$ cat config.mk
export PLATFORM = ihp-sg13g2
export DESIGN_NAME = collatz_inverse_walker
export DESIGN_NICKNAME = d
export VERILOG_FILES = /design/src/rtl/collatz_inverse_walker.sv
export SDC_FILE = /design/constraint.sdc
export NUM_CORES = 1
export LEC_CHECK = 0
export ABC_CLOCK_PERIOD_IN_PS = 7100
export BUFFER_PORTS_ARGS = -buffer_cell sg13g2_buf_2
export CAP_MARGIN = 20
export CORE_MARGIN = 22
export CORE_UTILIZATION = 45
export CTS_CLUSTER_SIZE = 8
export DETAILED_ROUTE_END_ITERATION = 6
export SYNTH_ARGS = -nofsm -noshare
export SYNTH_HDL_FRONTEND = slang
export SYNTH_SLANG_ARGS = --single-unit
$ cat constraint.sdc
create_clock -name clk -period 7.1 [get_ports clk]
set_input_delay 0.71 -clock clk [delete_from_list [all_inputs] [get_ports clk]]
set_output_delay 0.71 -clock clk [all_outputs]
set_load 0.01 [all_outputs]
$ cat src/rtl/collatz_inverse_walker.sv
// Reverse-Collatz walker: from a seed, takes one predecessor step per clock,
// with a path bit choosing between the (n-1)/3 branch and the 2n branch.
module collatz_inverse_walker #(
    parameter int unsigned WIDTH     = 16,
    parameter int unsigned MAX_STEPS = 16,
    parameter int unsigned CW        = 5
) (
    input  logic                 clk,
    input  logic                 rst_n,
    input  logic                 start,
    input  logic [WIDTH-1:0]     seed,
    input  logic [CW-1:0]        num_steps,
    input  logic [MAX_STEPS-1:0] path,
    output logic                 busy,
    output logic                 done,
    output logic                 overflow,
    output logic                 err,
    output logic [WIDTH-1:0]     value,
    output logic [CW-1:0]        steps_done,
    output logic [CW-1:0]        odd_count
);

    typedef enum logic [1:0] {
        S_IDLE = 2'd0,
        S_RUN  = 2'd1,
        S_DONE = 2'd2
    } state_t;

    state_t               state_q, state_d;
    logic [WIDTH-1:0]     value_q, value_d;
    logic [CW-1:0]        steps_q, steps_d;
    logic [CW-1:0]        odd_q, odd_d;
    logic [CW-1:0]        nsteps_q, nsteps_d;
    logic [MAX_STEPS-1:0] path_q, path_d;
    logic                 ovf_q, ovf_d;
    logic                 err_q, err_d;

    // Step datapath: branch selection and exact divide-by-3 of n-1
    logic [WIDTH-1:0] n_dec;
    logic [WIDTH-1:0] n_div3;
    logic [WIDTH-1:0] n_mod6;
    logic             eligible;
    logic             path_bit;
    logic [CW-1:0]    steps_inc;

    assign n_dec     = value_q - WIDTH'(1);
    assign n_div3    = n_dec / WIDTH'(3);
    assign n_mod6    = value_q % WIDTH'(6);
    assign eligible  = (n_mod6 == WIDTH'(4)) && (value_q != WIDTH'(4));
    assign path_bit  = |(path_q & (MAX_STEPS'(1) << steps_q));
    assign steps_inc = steps_q + CW'(1);

    always_comb begin
        state_d  = state_q;
        value_d  = value_q;
        steps_d  = steps_q;
        odd_d    = odd_q;
        nsteps_d = nsteps_q;
        path_d   = path_q;
        ovf_d    = ovf_q;
        err_d    = err_q;

        case (state_q)
            S_IDLE, S_DONE: begin
                if (start) begin
                    ovf_d    = 1'b0;
                    err_d    = 1'b0;
                    steps_d  = '0;
                    odd_d    = '0;
                    value_d  = seed;
                    path_d   = path;
                    nsteps_d = num_steps;
                    if ((seed == '0) || (num_steps > CW'(MAX_STEPS))) begin
                        err_d   = 1'b1;
                        value_d = '0;
                        state_d = S_DONE;
                    end else if (num_steps == '0) begin
                        state_d = S_DONE;
                    end else begin
                        state_d = S_RUN;
                    end
                end
            end
            S_RUN: begin
                // Overflow aborts without counting the step
                if (path_bit && eligible) begin
                    value_d = n_div3;
                    odd_d   = odd_q + CW'(1);
                    steps_d = steps_inc;
                    if (steps_inc == nsteps_q) state_d = S_DONE;
                end else if (value_q[WIDTH-1]) begin
                    ovf_d   = 1'b1;
                    state_d = S_DONE;
                end else begin
                    value_d = value_q << 1;
                    steps_d = steps_inc;
                    if (steps_inc == nsteps_q) state_d = S_DONE;
                end
            end
            default: state_d = S_IDLE;
        endcase
    end

    always_ff @(posedge clk or negedge rst_n) begin
        if (!rst_n) begin
            state_q  <= S_IDLE;
            value_q  <= '0;
            steps_q  <= '0;
            odd_q    <= '0;
            nsteps_q <= '0;
            path_q   <= '0;
            ovf_q    <= 1'b0;
            err_q    <= 1'b0;
        end else begin
            state_q  <= state_d;
            value_q  <= value_d;
            steps_q  <= steps_d;
            odd_q    <= odd_d;
            nsteps_q <= nsteps_d;
            path_q   <= path_d;
            ovf_q    <= ovf_d;
            err_q    <= err_d;
        end
    end

    assign busy       = (state_q == S_RUN);
    assign done       = (state_q == S_DONE);
    assign overflow   = ovf_q;
    assign err        = err_q;
    assign value      = value_q;
    assign steps_done = steps_q;
    assign odd_count  = odd_q;

endmodule

==> results.yml, run 1 <==
sta:
  setup_viol_count_final: 0
  clock-skew-final_ns: 0.00705
  max_freq_mhz: 267
  fin_crit_ns: 3.74
  grt_setup_unrepaired: "no"
  setup_ws_ns: 3.36
  tightest_slew_ns: 0.523
  slew_headroom_pct: 79.1
  drv_fanout: 0
  setup_tns_ns: 0
  hold_viol: 0
  fin_crit_sh_pct: 52.7
  drv_slew: 0
synthesis:
  syn_nets: 785
  ys_warn_count: 1
  ys_seq_elements: 51
  yosysSeqAreaShare_pct: 25.4
  synthSimpleGateAreaFrac_pct: 30.2
  avgSynthCellArea_um2: 13.2
  netlist_area_um2: 9840
  ys.flop_type: "dfrbpq_1"
  synth_compound_area_share_pct: 20.8
  synth_mux_area_share_pct: 7.80
  synth_cells: 745
  synth_comb_area_leader: "simple AND/OR/NAND/NOR gates"
  synth_cell_types: 43
  yosys.area_share.xor_xnor_pct: 6.05
floorplanning:
  dieArea_um2: 36800
  die_h_um: 192
  chipWidth_um: 192
  taps: 0
  core-area_um2: 21200
  io_pins: 70
  placementRows: 38
  initial_core_util_pct: 46.5
clocking:
  cts.path.max_buffers: 2
  clk_pin_slew_ns: 0.03
  cts_hold_buf: 0
  cts_resized: 0
  cts_tree: "built"
  cts_post_setup_buffers_inserted: 0
  clock-sinks: 51
  cts_root_buf: "buf_8"
  htreeDepth: 3
  cts-buffers-inserted: 9
  insertion_delay_ns: 0.18
critical_path:
  critPathRequiredTime_ns: 7.16
  reg2reg_depth: 18
  end_kind: "flop"
  worstPathMaxFanout: 8
  arrival_ns: 3.80
  startpoint_type: "flop"
  crit_type: "flop to flop"
hold_path:
  holdPathStages: 2
  hp-class: "flop to flop"
detailed_routing:
  via_per_inst: 7.05
  drt_pass1_iterations: 5
  wl_per_cell_um: 28.6
  vias: 5825
  totalWireLength_mm: 23.6
  wl_metal2_mm: 12.1
  drc: 0
  postRouteAntennaNets: 0
  wl_metal3_mm: 10.5
  wl_metal4_um: 982
  drt_iter0_drc: 377
place:
  place.port_buffers: 69
  gp_congestion: 0.523
  hpwl_mm: 19.0
  dp_slack_ns: 3.47
grt:
  antenna_found_initial: 0
  grt_pass1_vias: 5673
  grt_pass1_wl_mm: 37.4
  grt.total_usage_pct: 8.47
  grt_max_degree: 9
  grt_overflow: 0
cells_and_area:
  areaGrowthSynthToFinish_pct: 5.66
  nFillCells: 1327
  drive_above_1_share_pct: 12.0
  antenna_cells: 0
  fin_nets: 863
outcome:
  status: "finished clean"
run:
  maxCapViolCount: 0
==> critical path: stages, from the launching register on <==
cell and delay (ns):
dfrbpq_1 0.23, nor4_2 0.29, nand3_1 0.32, buf_1 0.21, buf_1 0.15, mux2_2 0.18
a21oi_1 0.07, a221oi_1 0.29, buf_1 0.22, a21o_1 0.14, nand4_1 0.15, a221oi_1 0.41
buf_1 0.26, xnor2_1 0.14, o21ai_1 0.09, o21ai_1 0.10, a21oi_1 0.08, nor4_1 0.16
a21o_1 0.14
==> cells by family (layout without fill, tap and decap cells) <==
logic type	after synthesis	after routing
simple gates	321	321
xor+xnor	41	41
buf+inv	97	178
flops	51	51
mux	40	40
compound gates	195	195
==> worst paths after layout <==
check                                          start               endpoint  slack [ns]
worst max-delay path            value[6]$_DFFE_PN0P_   value[1]$_DFFE_PN0P_        3.36
worst min-delay path                 err$_DFFE_PN0P_        err$_DFFE_PN0P_        0.29
max in group asynchronous                      rst_n   value[7]$_DFFE_PN0P_        5.53
worst min register to register       err$_DFFE_PN0P_        err$_DFFE_PN0P_        0.29
min in group asynchronous                      rst_n  path_q[6]$_DFFE_PN0P_        0.76
worst max register to register  value[6]$_DFFE_PN0P_   value[1]$_DFFE_PN0P_        3.36
==> cells in the mapped netlist (all sizes together) (5+ instances only) <==
cell type,n,area (µm²)
a21o,20,256
a21oi,57,528
a221oi,26,377
a22oi,30,325
and2,25,229
and3,11,140
and4,5,72.6
buf,76,846
dfrbpq,51,2500
inv,21,116
mux2,38,691
nand2,60,446
nand2b,16,151
nand3,37,336
nand3b,9,114
nand4,13,142
nor2,70,512
nor2b,15,140
nor3,23,230
nor4,23,305
o21ai,62,562
or2,8,72.6
xnor2,32,464
xor2,9,131
==> metal layers <==
layer   up-vias  global-route usage (%)  share of wire [%]
Metal5        -                       0              0.042
Metal4        5                   0.110                4.2
Metal3      215                    13.1                 45
Metal2     2751                    21.7                 51
Metal1     2854                       -                  -
==> final cells by class <==
cell class              count  area (µm²)  share of cell area (%)
multi-input cells         597        6380                    61.4
inverters                  21         116                    1.12
flip-flops and latches     51        2500                    24.0
clock inverters             5        27.2                   0.262
repair buffers            143        1160                    11.2
clock buffers               9         212                    2.04
==> sequential cells by signal, summed over array words and instances, names as in the netlist <==
register and flops:
err 1, nsteps_q 5, odd_count 5, overflow 1, path_q 16, state_q 2, steps_done 5, value 16
==> layout by cell type (no fill, tap or decap), drive strengths merged <==
master,count
a221oi,26
inv,26
dfrbpq,51
nor2b,15
a22oi,30
o21ai,62
nor2,70
or2,8
buf,152
xor2,9
nand3b,9
nand2b,16
nor4,23
nand2,60
nand3,37
mux4,2
and2,25
a21oi,57
or3,3
and4,5
nand4,13
or4,3
nor3,23
xnor2,32
mux2,38
and3,11
a21o,20
==> metrics by stage <==
stage                     hold WS, ns  instance area (µm²)  util [%]  std cells
after global routing            0.305                10400      49.1        826
after CTS                       0.289                10400      49.1        826
final                           0.289                10400      49.1        826
after floorplan                 0.281                 9840         -        745
after detailed placement        0.280                10200      48.0        812
after global placement          0.276                10200      48.0        812
Power of run 1 is left out: the tool's default activity adds up to more than one toggle a clock period on the data nets, which glitch-free logic cannot reach.
==> run 2: changes to the inputs <==
ABC_CLOCK_PERIOD_IN_PS = 3650   (was 7100)
clock period = 3.65 ns   (was 7.1 ns; I/O delays follow)
==> run 2 against run 1 <==
Flip-flop and latch count is the same. Largest cell class unchanged. Via count shrank 1.1%. Non-clock buffer count grew 5. Cell count grew 0.61%. Highest routed layer is now Metal4. Global-route usage shrank 0.080 points. First-iteration DRC count grew 19%. Critical path type unchanged. Die area is the same. Wire length shrank 0.67%. Final area grew 0.38%.
==> results.yml, run 2 (synthesis results as in run 1) <==
place:
  place.port_buffers: 69
  dp_slack_ns: 0.456
  hpwl_mm: 19.2
  gp_congestion: 0.516
  dp_cells: 817
sta:
  drv_fanout: 0
  setup_tns_ns: 0
  tightest_slew_ns: 0.413
  drv_slew: 0
  clock-skew-final_ns: 0.00485
  slew_headroom_pct: 83.5
  fin_crit_sh_pct: 88.9
  fin_crit_ns: 3.24
  grt_setup_unrepaired: "no"
  setup_ws_ns: 0.406
  hold_viol: 0
  setup_viol_count_final: 0
  max_freq_mhz: 308
critical_path:
  rrSetupSlack_ns: 0.41
  startpoint_type: "flop"
  r2r_end: "value[2]$_DFFE_PN0P_"
  worstPathMaxFanout: 8
  critPathRequiredTime_ns: 3.71
  end_kind: "flop"
  crit_type: "flop to flop"
  crit_chain: "nor4_2 -> nand3_1 -> buf_1 -> buf_1 -> a22oi_1 -> or2_1 -> nand4_1 -> nor3_2 -> o21ai_1 -> o21ai_1 -> a21o_2 -> buf_1 -> buf_1 -> nand3b_1 -> a21oi_1 -> nand2b_1 -> a221oi_1 -> a21o_1"
  reg2reg_depth: 18
  critPathMaxStageDelay_ns: 0.27
  arrival_ns: 3.31
  cp_common_cell: "buf_1"
  worstReg2RegStart: "value[6]$_DFFE_PN0P_"
  cp_slowest_cell: "nor4_2"
cells_and_area:
  nFillCells: 1312
  areaGrowthSynthToFinish_pct: 6.06
  fin_cells: 831
  antenna_cells: 0
  final_cell_mix: "77 x buf_1, 71 x buf_2, 69 x nor2_1, 62 x o21ai_1, 57 x nand2_1"
  drive_above_1_share_pct: 12.2
  fin_nets: 868
  layout_commonest_cell: "buf_1"
clocking:
  cts_root_buf: "buf_8"
  cts_post_setup_buffers_inserted: 0
  htreeDepth: 3
  cts_hold_buf: 0
  clk_pin_slew_ns: 0.03
  insertion_delay_ns: 0.18
  clock-sinks: 51
  cts.path.max_buffers: 2
  cts-buffers-inserted: 9
  cts_resized: 0
  cts_tree: "built"
detailed_routing:
  via_per_inst: 6.94
  drt_iter0_drc: 450
  vias: 5763
  totalWireLength_mm: 23.5
  wl_per_cell_um: 28.2
  postRouteAntennaNets: 0
  drc: 0
  drt_pass1_iterations: 4
run:
  maxCapViolCount: 0
floorplanning:
  initial_core_util_pct: 46.5
  chipWidth_um: 192
  die_h_um: 192
  placementRows: 38
  core-area_um2: 21200
  io_pins: 70
  taps: 0
  dieArea_um2: 36800
grt:
  antenna_found_initial: 0
  grt.total_usage_pct: 8.39
  grt_pass1_vias: 5715
  grt_pass1_wl_mm: 36.7
  grt_overflow: 0
  grt_max_degree: 9
hold_path:
  hp-class: "flop to flop"
  holdPathEnd: "overflow$_DFFE_PN0P_"
  worstHoldStart: "overflow$_DFFE_PN0P_"
  holdPathStages: 2
outcome:
  status: "finished clean"
-- run 2: cell types whose count changed in the layout (fill, tap and decap cells not counted) --
cell and change:
buf_1 +3, buf_2 +2
-- run 2: layer usage --
| layer | vias up | wire, µm | part of all wire, % | track usage, % |
|---|---|---|---|---|
| Metal4 | 0 | 1360 | 5.8 | 0.502 |
| Metal5 | - | 0 | 0 | 0 |
| Metal3 | 237 | 10500 | 45 | 13.3 |
| Metal2 | 2650 | 11600 | 50 | 20.6 |
| Metal1 | 2876 | - | - | - |
-- run 2: stage by stage --
| stage | area [µm²] | util (%) | hold WS (ns) |
|---|---|---|---|
| after floorplan | 9840 | - | 0.281 |
| after global placement | 10200 | 48.2 | 0.275 |
| after detailed placement | 10200 | 48.2 | 0.279 |
| after CTS | 10400 | 49.3 | 0.288 |
| after global routing | 10400 | 49.3 | 0.301 |
| final | 10400 | 49.3 | 0.286 |
-- run 2: how the worst max path moves through the flow --
stage / from / endpoint / slack, ns
6_report: value[6]$_DFFE_PN0P_ / value[2]$_DFFE_PN0P_ / 0.41
5_1_grt: value[6]$_DFFE_PN0P_ / value[1]$_DFFE_PN0P_ / 0.10
4_1_cts: value[6]$_DFFE_PN0P_ / value[1]$_DFFE_PN0P_ / 0.44
3_5_place_dp: value[6]$_DFFE_PN0P_ / value[1]$_DFFE_PN0P_ / 0.46
3_3_place_gp: value[6]$_DFFE_PN0P_ / value[1]$_DFFE_PN0P_ / 0.54
2_1_floorplan: value[7]$_DFFE_PN0P_ / value[1]$_DFFE_PN0P_ / 0.98
-- run 2: worst max-delay path, delay by kind of cell, from the launching register on --
family	cells	cell delay, ns
and+or+nand+nor	7	1.22
DFF	1	0.24
AOI/OAI and AO/OA	7	1.03
buffers and inverters	4	0.64
-- run 2: cell type report --
class | count | area (µm²) | share of cell area, %
multi-input combinational | 597 | 6380 | 61.1
timing repair buffer | 148 | 1200 | 11.5
inverter | 21 | 116 | 1.11
clock buffer | 9 | 212 | 2.03
sequential | 51 | 2500 | 23.9
clock inverter | 5 | 27.2 | 0.261
Power of run 2 is left out for the same reason.
==> run 3: changes to the inputs <==
CORE_ASPECT_RATIO = 0.75   (was unset)
==> run 3 against run 2 <==
First-iteration DRC count down 1.6%. Via count about the same. Final area about the same. Clock skew down 0.00071 ns. Maximum frequency down 3.2%. Cell count unchanged. Count of clock-buffer cells in the layout unchanged. Critical path depth up 1. Critical path type unchanged. Largest cell class unchanged.
==> results.yml, run 3 (synthesis results as in run 1) <==
sta:
  fin_crit_sh_pct: 91.8
  tightest_slew_ns: 0.554
  max_freq_mhz: 298
  setup_viol_count_final: 0
  slew_headroom_pct: 77.9
  clock-skew-final_ns: 0.00414
  fin_crit_ns: 3.35
  hold_viol: 0
  grt_setup_unrepaired: "no"
  drv_slew: 0
  drv_fanout: 0
  setup_tns_ns: 0
clocking:
  cts_resized: 0
  clk_pin_slew_ns: 0.03
  insertion_delay_ns: 0.18
  htreeDepth: 3
  cts_hold_buf: 0
  cts.path.max_buffers: 2
  cts_root_buf: "buf_8"
  cts-buffers-inserted: 9
  clock-sinks: 51
  cts_post_setup_buffers_inserted: 0
  cts_tree: "built"
detailed_routing:
  drt_iter0_drc: 443
  vias: 5761
  drt_pass1_iterations: 5
  totalWireLength_mm: 24.0
  via_per_inst: 6.93
  postRouteAntennaNets: 0
  drc: 0
  wl_per_cell_um: 28.9
grt:
  grt.total_usage_pct: 8.51
  grt.metal4_usage_pct: 0.0124
  metal3_usage_pct: 15.3
  grt_pass1_wl_mm: 37.0
  gr-max-usage-layer: "Metal2"
  grt_max_degree: 9
  antenna_found_initial: 0
  metal2_usage_pct: 19.1
  grt_pass1_vias: 5699
  grt_overflow: 0
outcome:
  status: "finished clean"
place:
  hpwl_mm: 19.5
  place.port_buffers: 69
  gp_congestion: 0.518
cells_and_area:
  drive_above_1_share_pct: 12.3
  nFillCells: 1306
  fin_nets: 868
  regArea_um2: 2500
  layout_commonest_cell: "buf_1"
  final_cell_mix: "76 x buf_1, 71 x buf_2, 69 x nor2_1, 62 x o21ai_1, 57 x nand2_1"
  multi_input_area_um2: 6380
  antenna_cells: 0
  areaGrowthSynthToFinish_pct: 6.14
critical_path:
  crit_type: "flop to flop"
  cp_common_cell: "buf_1"
  worstReg2RegStart: "value[10]$_DFFE_PN0P_"
  crit_buf_inv: 5
  arrival_ns: 3.41
  cp_slowest_cell: "nand3_1"
  startpoint_type: "flop"
  worstPathMaxFanout: 8
  rrSetupSlack_ns: 0.30
  cp_top_family: "simple AND/OR/NAND/NOR gates"
  critPathMaxStageDelay_ns: 0.35
  end_kind: "flop"
  crit_chain: "nor3_1 -> nand3_1 -> buf_4 -> buf_1 -> nor3_2 -> nor4_1 -> a221oi_1 -> buf_1 -> nand2_2 -> nor4_1 -> or4_1 -> a21o_2 -> buf_1 -> buf_2 -> nor3_1 -> or4_1 -> a221oi_1 -> o21ai_1 -> a21o_1"
  reg2reg_depth: 19
  r2r_end: "value[1]$_DFFE_PN0P_"
  critPathRequiredTime_ns: 3.71
floorplanning:
  dieArea_um2: 37000
  taps: 0
  die_h_um: 172
  io_pins: 70
  initial_core_util_pct: 46.3
  placementRows: 33
  core-area_um2: 21300
  chipWidth_um: 215
hold_path:
  holdPathEnd: "err$_DFFE_PN0P_"
  holdPathStages: 2
  hp-class: "flop to flop"
  worstHoldStart: "err$_DFFE_PN0P_"
run:
  maxCapViolCount: 0
## run 3: cell count changes in the layout (fill, tap and decap cells not counted)
cell and delta:
buf_4 +1, buf_1 -1
## run 3: per-layer routing
metal / wire (µm) / vias up
Metal5: 11 / -
Metal2: 11300 / 2738
Metal4: 657 / 2
Metal1: - / 2874
Metal3: 12000 / 147
## run 3: worst max-delay path by stage
stage | from | end | slack, ns | cells after the start
finish | value[10]$_DFFE_PN0P_ | value[1]$_DFFE_PN0P_ | 0.30 | 19
global route | value[13]$_DFFE_PN0P_ | value[8]$_DFFE_PN0P_ | 0.08 | 16
CTS | value[13]$_DFFE_PN0P_ | value[8]$_DFFE_PN0P_ | 0.36 | 18
detailed placement | value[13]$_DFFE_PN0P_ | value[8]$_DFFE_PN0P_ | 0.39 | 18
global placement | value[13]$_DFFE_PN0P_ | value[8]$_DFFE_PN0P_ | 0.39 | 18
floorplan | value[7]$_DFFE_PN0P_ | value[1]$_DFFE_PN0P_ | 0.98 | 19
## run 3: final cells by class
cell class | instances | share of cell area [%]
inverter | 21 | 1.11
timing repair buffer | 148 | 11.6
clock inverter | 5 | 0.261
multi-input combinational | 597 | 61.1
clock buffer | 9 | 2.03
sequential | 51 | 23.9
## run 3: metrics by stage
step / worst slack [ns] / hold WS [ns] / std cells / area, µm² / util [%]
floorplan: 0.975 / 0.281 / 745 / 9840 / -
global placement: 0.391 / 0.275 / 817 / 10200 / 48.0
detailed placement: 0.391 / 0.280 / 817 / 10200 / 48.0
CTS: 0.363 / 0.289 / 831 / 10400 / 49.2
global route: 0.0754 / 0.311 / 831 / 10400 / 49.2
finish: 0.298 / 0.288 / 831 / 10400 / 49.2
## run 3: worst min-delay path, cell delays in order, from the launching register on
cell	delay, ns
dfrbpq_1	0.18
nand2_1	0.04
o21ai_1	0.04
Power of run 3 is left out for the same reason.
